### src/rtl/code_packer.sv
// code_packer: packs a stream of 12-bit LZW codes into bytes, two codes per
// three bytes, with a small input FIFO, ready/valid handshakes on both sides
// and a flush-driven end-of-stream sequence (odd trailing code padded).
module code_packer #(
  parameter int unsigned HASH_WIDTH = 12,
  parameter int unsigned FIFO_DEPTH = 4
) (
  input  logic                  clk,
  input  logic                  rst,
  input  logic [HASH_WIDTH-1:0] code_in,
  input  logic                  code_valid,
  output logic                  code_ready,
  input  logic                  flush,
  output logic [7:0]            byte_out,
  output logic                  byte_valid,
  input  logic                  byte_ready,
  output logic                  done,
  output logic [15:0]           byte_count
);

  localparam int unsigned AW       = $clog2(FIFO_DEPTH);
  localparam logic [AW:0] FULL_CNT = (AW + 1)'(FIFO_DEPTH);

  typedef enum logic [2:0] {
    IDLE,
    BYTE0,
    WAIT_B,
    BYTE1,
    BYTE2,
    PAD,
    DONE
  } state_t;

  state_t state_q, state_d;

  // input FIFO storage and bookkeeping
  logic [HASH_WIDTH-1:0] mem [FIFO_DEPTH];
  logic [AW-1:0]         wr_ptr, rd_ptr;
  logic [AW:0]           fill;
  logic                  fifo_empty, fifo_full;
  logic                  push, pop;
  logic [HASH_WIDTH-1:0] head;

  logic                  flush_q;
  logic                  xfer;

  // partial-byte holding registers between the two codes of a pair
  logic [3:0]            a_lo_q, a_lo_d;
  logic [7:0]            b_lo_q, b_lo_d;
  logic [7:0]            byte_d;
  logic                  valid_d;
  logic                  load_a;

  assign fifo_empty = (fill == '0);
  assign fifo_full  = (fill == FULL_CNT);
  assign head       = mem[rd_ptr];

  assign code_ready = !fifo_full && !flush_q;
  assign push       = code_valid && code_ready;
  assign xfer       = byte_valid && byte_ready;
  assign done       = (state_q == DONE);

  // FIFO storage: written on every accepted code, no reset needed
  always_ff @(posedge clk) begin
    if (push) begin
      mem[wr_ptr] <= code_in;
    end
  end

  // FIFO pointers and occupancy; pointers wrap naturally at FIFO_DEPTH
  always_ff @(posedge clk or posedge rst) begin
    if (rst) begin
      wr_ptr <= '0;
      rd_ptr <= '0;
      fill   <= '0;
    end else begin
      if (push) begin
        wr_ptr <= wr_ptr + 1'b1;
      end
      if (pop) begin
        rd_ptr <= rd_ptr + 1'b1;
      end
      case ({push, pop})
        2'b10:   fill <= fill + 1'b1;
        2'b01:   fill <= fill - 1'b1;
        default: fill <= fill;
      endcase
    end
  end

  // end-of-stream latch; once set it stays until reset
  always_ff @(posedge clk or posedge rst) begin
    if (rst) begin
      flush_q <= 1'b0;
    end else if (flush && state_q != DONE) begin
      flush_q <= 1'b1;
    end
  end

  // FSM state register
  always_ff @(posedge clk or posedge rst) begin
    if (rst) begin
      state_q <= IDLE;
    end else begin
      state_q <= state_d;
    end
  end

  // FSM next-state logic
  always_comb begin
    state_d = state_q;
    case (state_q)
      IDLE: begin
        if (!fifo_empty) begin
          state_d = BYTE0;
        end else if (flush_q) begin
          state_d = DONE;
        end
      end
      BYTE0: begin
        if (xfer) begin
          state_d = WAIT_B;
        end
      end
      WAIT_B: begin
        if (!fifo_empty) begin
          state_d = BYTE1;
        end else if (flush_q) begin
          state_d = PAD;
        end
      end
      BYTE1: begin
        if (xfer) begin
          state_d = BYTE2;
        end
      end
      // BYTE2 chains straight into the next pair, so it mirrors IDLE's choice
      BYTE2: begin
        if (xfer) begin
          if (!fifo_empty) begin
            state_d = BYTE0;
          end else if (flush_q) begin
            state_d = DONE;
          end else begin
            state_d = IDLE;
          end
        end
      end
      PAD: begin
        if (xfer) begin
          state_d = DONE;
        end
      end
      DONE:    state_d = DONE;
      default: state_d = IDLE;
    endcase
  end

  // FSM output logic: FIFO pops and next values for the byte registers
  always_comb begin
    pop     = 1'b0;
    load_a  = 1'b0;
    byte_d  = byte_out;
    valid_d = byte_valid;
    a_lo_d  = a_lo_q;
    b_lo_d  = b_lo_q;
    case (state_q)
      IDLE: begin
        if (!fifo_empty) begin
          load_a = 1'b1;
        end
      end
      BYTE0: begin
        if (xfer) begin
          valid_d = 1'b0;
        end
      end
      WAIT_B: begin
        if (!fifo_empty) begin
          pop     = 1'b1;
          byte_d  = {a_lo_q, head[11:8]};
          b_lo_d  = head[7:0];
          valid_d = 1'b1;
        end else if (flush_q) begin
          byte_d  = {a_lo_q, 4'h0};
          valid_d = 1'b1;
        end
      end
      BYTE1: begin
        if (xfer) begin
          byte_d = b_lo_q;
        end
      end
      BYTE2: begin
        if (xfer) begin
          if (!fifo_empty) begin
            load_a = 1'b1;
          end else begin
            valid_d = 1'b0;
          end
        end
      end
      PAD: begin
        if (xfer) begin
          valid_d = 1'b0;
        end
      end
      DONE:    valid_d = 1'b0;
      default: valid_d = 1'b0;
    endcase
    // first code of a pair: IDLE and a completed BYTE2 share this action
    if (load_a) begin
      pop     = 1'b1;
      byte_d  = head[11:4];
      a_lo_d  = head[3:0];
      valid_d = 1'b1;
    end
  end

  // output byte register, pair holding registers and transfer counter
  always_ff @(posedge clk or posedge rst) begin
    if (rst) begin
      byte_out   <= '0;
      byte_valid <= 1'b0;
      a_lo_q     <= '0;
      b_lo_q     <= '0;
      byte_count <= '0;
    end else begin
      byte_out   <= byte_d;
      byte_valid <= valid_d;
      a_lo_q     <= a_lo_d;
      b_lo_q     <= b_lo_d;
      if (xfer) begin
        byte_count <= byte_count + 16'd1;
      end
    end
  end

endmodule
### config.mk
export PLATFORM = ihp-sg13g2
export DESIGN_NAME = code_packer
export DESIGN_NICKNAME = d
export VERILOG_FILES = /design/src/rtl/code_packer.sv
export SDC_FILE = /design/constraint.sdc
export NUM_CORES = 1
export LEC_CHECK = 0
export BUFFER_PORTS_ARGS = -buffer_cell sg13g2_buf_2
export CORE_MARGIN = 18
export CORE_UTILIZATION = 35
export CTS_BUF_LIST = sg13g2_buf_16
export CTS_CLUSTER_SIZE = 4
export DETAILED_ROUTE_END_ITERATION = 16
export PLACE_DENSITY = 0.6
export REMOVE_ABC_BUFFERS = 1
export SETUP_SLACK_MARGIN = 0.4
export SYNTH_ARGS = -nofsm -noshare
export SYNTH_HDL_FRONTEND = slang
export SYNTH_SLANG_ARGS = --single-unit
### constraint.sdc
create_clock -name clk -period 1.4 [get_ports clk]
set_input_delay 0 -clock clk [delete_from_list [all_inputs] [get_ports clk]]
set_output_delay 0 -clock clk [all_outputs]
set_load 0.02 [all_outputs]
==> results of run 1 <==
cells in the mapped netlist (6+ instances only):
cell	instances
dfrbpq_1	96
mux2_1	76
xnor2_1	18
a21oi_1	13
nand2_1	13
mux4_1	12
and2_1	9
inv_1	9
nor2_1	9
o21ai_1	8
a221oi_1	7
buf_4	6
nand3_1	6
how the worst min path moves through the flow:
stage                 from          to  slack (ns)  depth (start not counted)
2_1_floorplan        flush     flush_q        0.11                          2
3_3_place_gp         flush     flush_q        0.21                          3
3_5_place_dp         flush     flush_q        0.19                          3
4_1_cts        code_in[11]  mem[3][11]       0.003                          2
5_1_grt        code_in[11]  mem[1][11]       0.008                          2
6_report       code_in[11]  mem[1][11]        0.02                          2
layout make-up:
cell class | count | area (sq um) | share of cell area [%]
clock buffers | 17 | 771 | 7.24
inverters | 9 | 50.8 | 0.477
multi-input cells | 205 | 3180 | 29.8
flip-flops and latches | 96 | 4720 | 44.3
tie cells | 48 | 348 | 3.27
repair buffers | 143 | 1580 | 14.8
state kept, by name (all words and copies together) (netlist names):
signal      flops
mem            48
rd_ptr          2
b_lo_q          8
fill            3
state_q         3
byte_valid      1
byte_out        8
a_lo_q          4
byte_count     16
wr_ptr          2
flush_q         1
repair_timing:
item                                    4_1_cts  5_1_grt
endpoints found under the setup margin       85       88
setup buffers                                36       21
resized for setup                            50       34
pin swaps                                    18       22
hold endpoints to repair                     40        0
hold buffers                                 12        0
kinds of logic (layout without fill, tap and decap cells):
family,count (synthesis),in the layout,share of synthesized area (%)
AND/OR/NAND/NOR,61,61,7.05
AO/OA/AOI/OAI,33,33,4.40
other,1,48,0.0907
XOR/XNOR,23,23,4.17
buffers and inverters,24,169,2.61
flip-flops,96,96,58.7
multiplexers,88,88,22.9
routing by layer:
metal | track usage, % | up-vias
Metal1 | - | 1589
Metal2 | 13.1 | 1341
Metal3 | 8.84 | 35
Metal4 | 0.0630 | 0
Metal5 | 0 | -
per-stage QoR:
step / area, sq um / setup slack, ns / std cells / total power, uW / utilization [%]
after floorplan: 8190 / 0.0518 / 358 / 5860 / -
after global placement: 8830 / 0.146 / 432 / 6300 / 39.7
after detailed placement: 8830 / 0.119 / 432 / 6330 / 39.7
after CTS: 10300 / 0.343 / 497 / 9200 / 46.3
after global routing: 10700 / 0.213 / 518 / 9640 / 48.0
final: 10700 / 0.309 / 518 / 9300 / 48.0
power breakdown:
group	total [uW]	internal [uW]	switching, uW
clock	2550	1750	795
sequential	4600	4350	244
combinational	2160	1270	883
==> impl_results.md, run 1 <==
- Status: complete, but fails checks
- Failing checks: max-fanout violations
- Distinct cells, synth: 33
- Setup_tns: 0 ns
- Worst VDD drop: 10800 uV
- Hold Worst Slack: 0.0179 ns
- DP HPWL: 9680 um
- Worst Path Buf+Inv: 6
- Worst r2r dst: state_q[1]
- Chip width: 187 um
- Crit Path Max Fanout: 4
- Crit-path leading delay family: buffers and inverters
- CP cell instances: nand3b_1, buf_1, buf_1, buf_1, buf_1, buf_1, buf_2, and2_1, a221oi_1
- Max incr delay on CP: 0.19 ns
- Crit path capture: state_q[1]
- DR iter-0 viols: 158
- CP most frequent cell: buf_1
- DRC Markers: 0
- Synth top area share: 58.7%
- Die Y: 187 um
- RR Startpoint: state_q[1]
- Crit share post-route: 77.9%
- Hold Fails Final Rpt: 0
- Worst setup EP type: flip-flop
- Global-route usage over all layers: 5.37%
- Detail Route Antenna Nets: 0
- Wire per inst: 26.8 um
- Most common cell after layout, fill and taps aside: dfrbpq_1
- Tap cell count: 0
- Crit-path slowest cell: dfrbpq_2
- Vias in the first global route: 3189
- Mean post-synth cell area: 24.6 sq um
- Max-fanout violation count: 1
- Slew Viols, Final: 0
- Share of layout cells above drive strength 1: 26.6%
- Total number of vias: 2965
- Skew-Pair Late Insertion Delay: 0.22 ns
- Initial core utilization: 36.0%
- Worst setup path class: flip-flop to flip-flop
- Stages on worst setup path: 9
- Leak: 0.805 uW
- Commonest cells after routing, fill and taps aside: 85 x dfrbpq_1, 76 x mux2_1, 56 x buf_2
- CTS sink count: 96
- Max-Cap Viols: 0
- Syn Inst Count: 326
- Crit path from: state_q[1]
- Top sig layer: Metal4
- # fillers: 1240
- I/O pins: 44
- Initial antenna violation count: 0
- GP Congestion: 0.497
- Die area: 35100 sq um
- Hold WC Path Type: primary input to flip-flop
- # diodes: 0
- CTS Buf Count: 17
- WL Metal4: 183 um
- Pwr dens: 873 nW/um^2
- IO buf count: 43
- WL final: 13900 um
- First-pass GRT wire length: 21400 um
- Final setup violation count: 0
- Max Fclk: 917 MHz
- Worst Reg2Reg Path Length in Cells: 9
- R2R setup slack: 0.31 ns
- Min Tclk post-route: 1.09 ns
- Clk slew on worst S/H paths: 0.02 ns
- Total grt overflow: 0
- Area of the core: 22200 sq um
- Largest net degree at the start of global routing: 17
- Slew @ Worst Pin: 0.254 ns
- WL Metal2: 7480 um
- Synth area leader: dfrbpq_1
- Root buffer cell: buf_16
- Clk buf depth: 2
- Crit path DAT: 1.17 ns
- YS warnings: 1
- Seq cells post-synth: 96
- CTS tree: done
- Register area share after synthesis: 58.7%
- Synth-to-Final Area Change: 33.1%
- Metal3 WL post-DR: 6200 um
- Worst Path Required: 1.48 ns
- DR vias/cell: 5.72
- Ys flop type: dfrbpq_1
- Rows: 39
- Top post-synthesis cells by area: dfrbpq_1 59%, mux2_1 17%, mux4_1 5.7%
- H-tree levels: 4
- Mapped Area: 8010 sq um
- Crit path launch type: flip-flop
- RSZ-0062 raised after global routing: true
- Worst rel slew slack: 89.9%
- Drt first pass iters: 4
- Clock skew: 0.00356 ns
- Number of nets in the layout: 537
No activity file was read; power rests on OpenSTA's default activity.
==> run 2, diff against run 1 <==
--- a/config.mk
+++ b/config.mk
@@ -11,7 +11,7 @@
 export CTS_BUF_LIST = sg13g2_buf_16
 export CTS_CLUSTER_SIZE = 4
 export DETAILED_ROUTE_END_ITERATION = 16
-export PLACE_DENSITY = 0.6
+export PLACE_DENSITY = 0.62
 export REMOVE_ABC_BUFFERS = 1
 export SETUP_SLACK_MARGIN = 0.4
 export SYNTH_ARGS = -nofsm -noshare
==> constraint.sdc (replaced) <==
create_clock -name clk -period 0.9 [get_ports clk]
set_input_delay 0 -clock clk [delete_from_list [all_inputs] [get_ports clk]]
set_output_delay 0 -clock clk [all_outputs]
set_load 0.02 [all_outputs]
==> run 2 against run 1 <==
The flow finishes with violations (max-fanout violations, negative setup slack). Hold slack got worse by 0.0064 ns. Setup slack got worse by 0.57 ns. Total power rose by 69%. Clock skew rose by 0.0033 ns. Global-route usage rose by 0.51 points. Via count rose by 10%. Non-clock buffer count rose by 60. Final area rose by 13%. Clock power rose by 56%. Sequential share of layout area fell by 4.7 points. Critical path type unchanged.
==> impl_results.md, run 2 (synthesized netlist as in run 1, its figures left out) <==
- WL final: 15100 um (+8.8%)
- Slew @ Worst Pin: 0.195 ns (-0.0587 ns)
- Max-Cap Viols: 0 (unchanged)
- Slew Viols, Final: 0 (unchanged)
- WL Metal4: 304 um (+66%)
- Comb power frac: 30.0% (+6.8 points)
- Leak: 0.765 uW (-5.0%)
- Total number of vias: 3272 (+10%)
- Worst Path Required: 1.00 ns (-0.48 ns)
- DRC Markers: 0 (unchanged)
- Final core occ: 54.0% (+6.0 points)
- DR vias/cell: 5.66 (-1.1%)
- Commonest cells after routing, fill and taps aside: 84 x buf_1, 76 x mux2_1, 70 x dfrbpq_1
- Chip width: 187 um (unchanged)
- Worst r2r dst: byte_count[15]
- Initial antenna violation count: 0 (unchanged)
- Rows: 39 (unchanged)
- Sw Ratio: 20.6% (-0.087 points)
- Min Tclk post-route: 1.16 ns (+0.0729 ns)
- Pint: 12500 uW (+70%)
- Global-route usage over all layers: 5.89% (+0.51 points)
- Clock skew: 0.00685 ns (+0.00329 ns)
- RSZ-0062 raised after global routing: true
- IO buf count: 43 (unchanged)
- DR iter-0 viols: 230 (+46%)
- Pwr dens: 1310 nW/um^2 (+51%)
- Metal3 WL post-DR: 6300 um (+1.6%)
- WL Metal2: 8490 um (+13%)
- Max reg flops: 48 (unchanged)
- Skew-Pair Late Insertion Delay: 0.22 ns (about the same)
- Most common cell after layout, fill and taps aside: buf_1
- Status: complete, but fails checks
- Hold Fails Final Rpt: 0 (unchanged)
- Psw: 3240 uW (+69%)
- Clock share of power: 25.2% (-2.2 points)
- Crit path DAT: 1.26 ns (+0.09 ns)
- Worst hold path startpoint: code_in[10]
- Synth-to-Final Area Change: 49.8%
- H-tree levels: 4 (unchanged)
- Clk buf depth: 2 (unchanged)
- Die Y: 187 um (unchanged)
- CTS sink count: 96 (unchanged)
- Number of nets in the layout: 597 (+11%)
- R2R setup slack: -0.26 ns (-0.57 ns)
- Worst Reg2Reg Path Length in Cells: 5 (-4)
- Max Fclk: 859 MHz (-6.3%)
- RR Startpoint: byte_count[1]
- Setup ws final: -0.264 ns (-0.573 ns)
- First-pass GRT wire length: 23700 um (+11%)
- Final setup violation count: 91 (+91)
- Max-fanout violation count: 1 (unchanged)
- Total grt overflow: 0 (unchanged)
- Worst rel slew slack: 92.2% (+2.3 points)
- Hold Path Depth: 2 (unchanged)
- Crit Path Max Fanout: 5 (+1)
- Wire per inst: 26.1 um (-2.5%)
- Vias in the first global route: 3527 (+11%)
- Initial core utilization: 36.0% (unchanged)
- Tap cell count: 0 (unchanged)
- Detail Route Antenna Nets: 0 (unchanged)
- Share of layout cells above drive strength 1: 30.8% (+4.2 points)
- Worst setup EP type: flip-flop
- Biggest regs: mem x48, byte_count x16
- Total power: 15800 uW (+69%)
- Largest net degree at the start of global routing: 17 (unchanged)
- Crit share post-route: 129% (+51 points)
- Area of the core: 22200 sq um (unchanged)
- Root buffer cell: buf_16
- Drt first pass iters: 4 (unchanged)
- Clk slew on worst S/H paths: 0.03 ns (about the same)
- Die area: 35100 sq um (unchanged)
- Crit path launch type: flip-flop
- I/O pins: 44 (unchanged)
- GP Congestion: 0.495 (-0.58%)
- Hold path endpoint: mem[2][10]
- Hold WC Path Type: primary input to flip-flop
- CTS tree: done
- Failing checks: max-fanout violations, negative setup slack
- # diodes: 0 (unchanged)
- CTS Buf Count: 17 (unchanged)
- Largest Register: mem
- Worst setup path class: flip-flop to flip-flop
- DP HPWL: 10300 um (+6.1%)
- Worst VDD drop: 27700 uV (+160%)
- Reg power frac: 44.8% (-4.6 points)
## run 2: what timing repair did
item | 4_1_cts | 5_1_grt
hold endpoints to repair | 33 | 0
pin swaps | 24 | 17
setup buffers | 45 | 13
setup endpoints to repair | 123 | 124
cloned | 0 | 0
hold buffers | 11 | 0
gates resized for setup | 119 | 28
## run 2: cell type report
type	count	area [sq um]
fill	1113	10200
multi-input combinational	205	3170
sequential	96	4750
timing repair buffer	203	2890
clock buffer	17	771
tie	48	348
inverter	9	61.7
## run 2: worst max path at each step
stage                     depth (start not counted)          start  slack [ns]        endpoint
after floorplan                                   5     byte_valid       -0.45     byte_out[0]
after global placement                            5        flush_q       -0.21       mem[3][5]
after detailed placement                          5        fill[0]       -0.25      mem[3][11]
after CTS                                         6     state_q[1]       -0.15         fill[2]
after global routing                              5  byte_count[1]       -0.30  byte_count[15]
final                                             5  byte_count[1]       -0.26  byte_count[15]
## run 2: critical path: stages (launching register included)
cell and delay, ns:
dfrbpq_1 0.20, nand4_1 0.20, nor3_2 0.19, and3_2 0.21
nand4_1 0.12, xnor2_1 0.13
## run 2: per-stage QoR
stage                     worst slack, ns  cell area [sq um]  instances  hold WS, ns  setup TNS, ns
after floorplan                    -0.448               8190        358        0.111         -28.48
after global placement             -0.205               9510        492        0.207         -10.70
after detailed placement           -0.247               9510        492        0.192         -12.32
after CTS                          -0.152              11700        565      0.00305          -7.80
after global routing               -0.304              12000        578      0.00793         -15.58
final                              -0.264              12000        578       0.0115          -9.71
## run 2: routing by layer
metal / vias up / track usage, % / part of all wire, %
Metal5: - / 0 / 0
Metal4: 0 / 0 / 2.0
Metal3: 60 / 9.15 / 42
Metal2: 1484 / 15.1 / 56
Metal1: 1728 / - / -
## run 2: power by group through the flow
| stage | clock [uW] | combinational [uW] | sequential, uW |
|---|---|---|---|
| 6_report | 3970 | 4720 | 7060 |
| 5_1_grt | 4200 | 5060 | 7120 |
| 4_1_cts | 4020 | 4320 | 7070 |
| 3_5_place_dp | 0 | 3400 | 7040 |
| 3_3_place_gp | 0 | 3340 | 7030 |
| 2_1_floorplan | 0 | 1780 | 7340 |
==> run 3, diff against run 2 <==
--- a/config.mk
+++ b/config.mk
@@ -12,7 +12,6 @@
 export CTS_CLUSTER_SIZE = 4
 export DETAILED_ROUTE_END_ITERATION = 16
 export PLACE_DENSITY = 0.62
-export REMOVE_ABC_BUFFERS = 1
 export SETUP_SLACK_MARGIN = 0.4
 export SYNTH_ARGS = -nofsm -noshare
 export SYNTH_HDL_FRONTEND = slang
==> run 3 against run 2 <==
The flow still finishes with violations (max-fanout violations, negative setup slack). Count of clock-buffer cells in the layout unchanged. Wire length increased by 1.5%. Final area increased by 1.5%. Hold slack got worse by 0.0019 ns. Non-clock buffer count decreased by 10. Utilization increased by 0.82 points. Setup slack improved by 0.026 ns. Final cell count increased by 0.87%. Flip-flop and latch count unchanged. Critical path depth increased by 1. Critical path type unchanged. Largest cell class unchanged.
==> impl_results.md, run 3 (synthesized netlist as in run 1, its figures left out) <==
- Status: complete, but fails checks
- Failing checks: max-fanout violations, negative setup slack
- Synth-to-Final Area Change: 52.0%
- Crit share post-route: 126% (-2.9 points)
- Initial antenna violation count: 0 (unchanged)
- Worst setup path class: flip-flop to flip-flop
- Wire per inst: 26.3 um (+0.59%)
- CP cell instances: nand4_1, nor3_2, and3_2, buf_8, nand2_2, xnor2_1
- Number of nets in the layout: 587 (-1.7%)
- Clock skew: 0.0117 ns (+0.00484 ns)
- Die Y: 187 um (unchanged)
- Total grt overflow: 0 (unchanged)
- Commonest cells after routing, fill and taps aside: 80 x buf_1, 76 x mux2_1, 64 x dfrbpq_1
- Setup ws final: -0.238 ns (+0.0261 ns)
- Total power: 16100 uW (+2.3%)
- Hold Fails Final Rpt: 0 (unchanged)
- H-tree levels: 4 (unchanged)
- Chip width: 187 um (unchanged)
- Max-fanout violation count: 1 (unchanged)
- Vias in the first global route: 3400 (-3.6%)
- CTS sink count: 96 (unchanged)
- Max-Cap Viols: 0 (unchanged)
- Worst VDD drop: 47000 uV (+70%)
- Slew @ Worst Pin: 0.251 ns (+0.0558 ns)
- CTS tree: done
- Total number of vias: 3177 (-2.9%)
- # fillers: 1113 (unchanged)
- Rows: 39 (unchanged)
- Area of the core: 22200 sq um (unchanged)
- Root buffer cell: buf_16
- DP HPWL: 10300 um (+0.46%)
- Worst Path Required: 0.98 ns (-0.02 ns)
- Largest Register: mem
- Place WS: -0.190 ns (+0.0567 ns)
- Pwr dens: 1320 nW/um^2 (+0.78%)
- CTS Buf Count: 17 (unchanged)
- IO buf count: 43 (unchanged)
- Worst setup EP type: flip-flop
- Crit-path slowest cell: nand4_1
- DR vias/cell: 5.45 (-3.7%)
- Drt first pass iters: 4 (unchanged)
- Slew Viols, Final: 0 (unchanged)
- Detail Route Antenna Nets: 0 (unchanged)
- Die area: 35100 sq um (unchanged)
- RSZ-0062 raised after global routing: true
- Initial core utilization: 36.0% (unchanged)
- Max reg flops: 48 (unchanged)
- DRC Markers: 0 (unchanged)
- Crit path launch type: flip-flop
- DR iter-0 viols: 184 (-20%)
- # diodes: 0 (unchanged)
- Min Tclk post-route: 1.14 ns (-0.0261 ns)
- Global-route usage over all layers: 5.80% (-0.085 points)
- I/O pins: 44 (unchanged)
- Skew-Pair Late Insertion Delay: 0.22 ns (about the same)
- Largest net degree at the start of global routing: 17 (unchanged)
- Hold WC Path Type: primary input to flip-flop
- Leak: 0.757 uW (-1.1%)
- Final setup violation count: 88 (-3.3%)
- Max Fclk: 879 MHz (+2.3%)
- First-pass GRT wire length: 23300 um (-1.5%)
- Biggest regs: mem x48, byte_count x16
- Worst rel slew slack: 90.0% (-2.2 points)
- GP Congestion: 0.491 (-0.77%)
- Clk buf depth: 2 (unchanged)
- Most common cell after layout, fill and taps aside: buf_1
- Crit path DAT: 1.21 ns (-0.05 ns)
- Max incr delay on CP: 0.20 ns (about the same)
- Share of layout cells above drive strength 1: 32.2% (+1.5 points)
- WL final: 15300 um (+1.5%)
- Tap cell count: 0 (unchanged)
- Clk slew on worst S/H paths: 0.03 ns (about the same)
- Crit Path Max Fanout: 3 (-2)
## run 3: timing repair
action | 4_1_cts | 5_1_grt
setup endpoints to repair | 123 | 123
endpoints found under the hold margin | 38 | 0
setup buffers | 33 | 16
hold buffers | 12 | 0
pin swaps | 23 | 22
resized for setup | 111 | 41
## run 3: cell type report
cell class / count / area [sq um] / area share, %
flip-flops and latches: 96 / 4760 / 39.1
multi-input cells: 205 / 3200 / 26.3
repair buffers: 193 / 2950 / 24.2
clock buffers: 17 / 771 / 6.34
tie cells: 48 / 348 / 2.86
clock inverters: 15 / 81.6 / 0.671
inverters: 9 / 56.2 / 0.462
## run 3: power breakdown
group / total (uW) / internal, uW / switching [uW]
logic: 4870 / 3150 / 1730
clock network: 4120 / 2770 / 1340
registers: 7130 / 6800 / 335
total: 16100 / 12700 / 3400
## run 3: final timing paths
path | start | to | slack, ns | depth (start not counted)
worst max-delay path | byte_count[2] | byte_count[13] | -0.24 | 6
worst min-delay path | code_in[5] | mem[3][5] | 0.01 | 2
worst max register to register | byte_count[2] | byte_count[13] | -0.24 | 6
worst min register to register | byte_count[10] | byte_count[10] | 0.30 | 1
max in group asynchronous | rst | state_q[0] | 0.56 | 3
min in group asynchronous | rst | byte_count[12] | 0.02 | 2
## run 3: routing by layer
metal / track usage, % / wire length [um] / up-vias
Metal5: 0 / 0 / -
Metal4: 0 / 122 / 0
Metal3: 8.79 / 6440 / 25
Metal1: - / - / 1725
Metal2: 15.2 / 8750 / 1427
## run 3: worst max-delay path: cells and delay by family, from the launching register on
family        cells  cell delay [ns]
xor+xnor          1             0.12
buf+inv           1             0.09
flops             1             0.18
simple gates      4             0.61
## run 3: through the flow
step / instances / hold WS, ns / util (%) / setup TNS, ns / instance area, sq um
after global routing: 583 / -0.00738 / 54.8 / -14.10 / 12200
final: 583 / 0.00959 / 54.8 / -9.23 / 12200
after CTS: 567 / 0.00127 / 52.2 / -7.68 / 11600
after detailed placement: 490 / 0.196 / 42.5 / -9.36 / 9440
after floorplan: 373 / 0.110 / - / -5.01 / 8510
after global placement: 490 / 0.194 / 42.5 / -7.87 / 9440
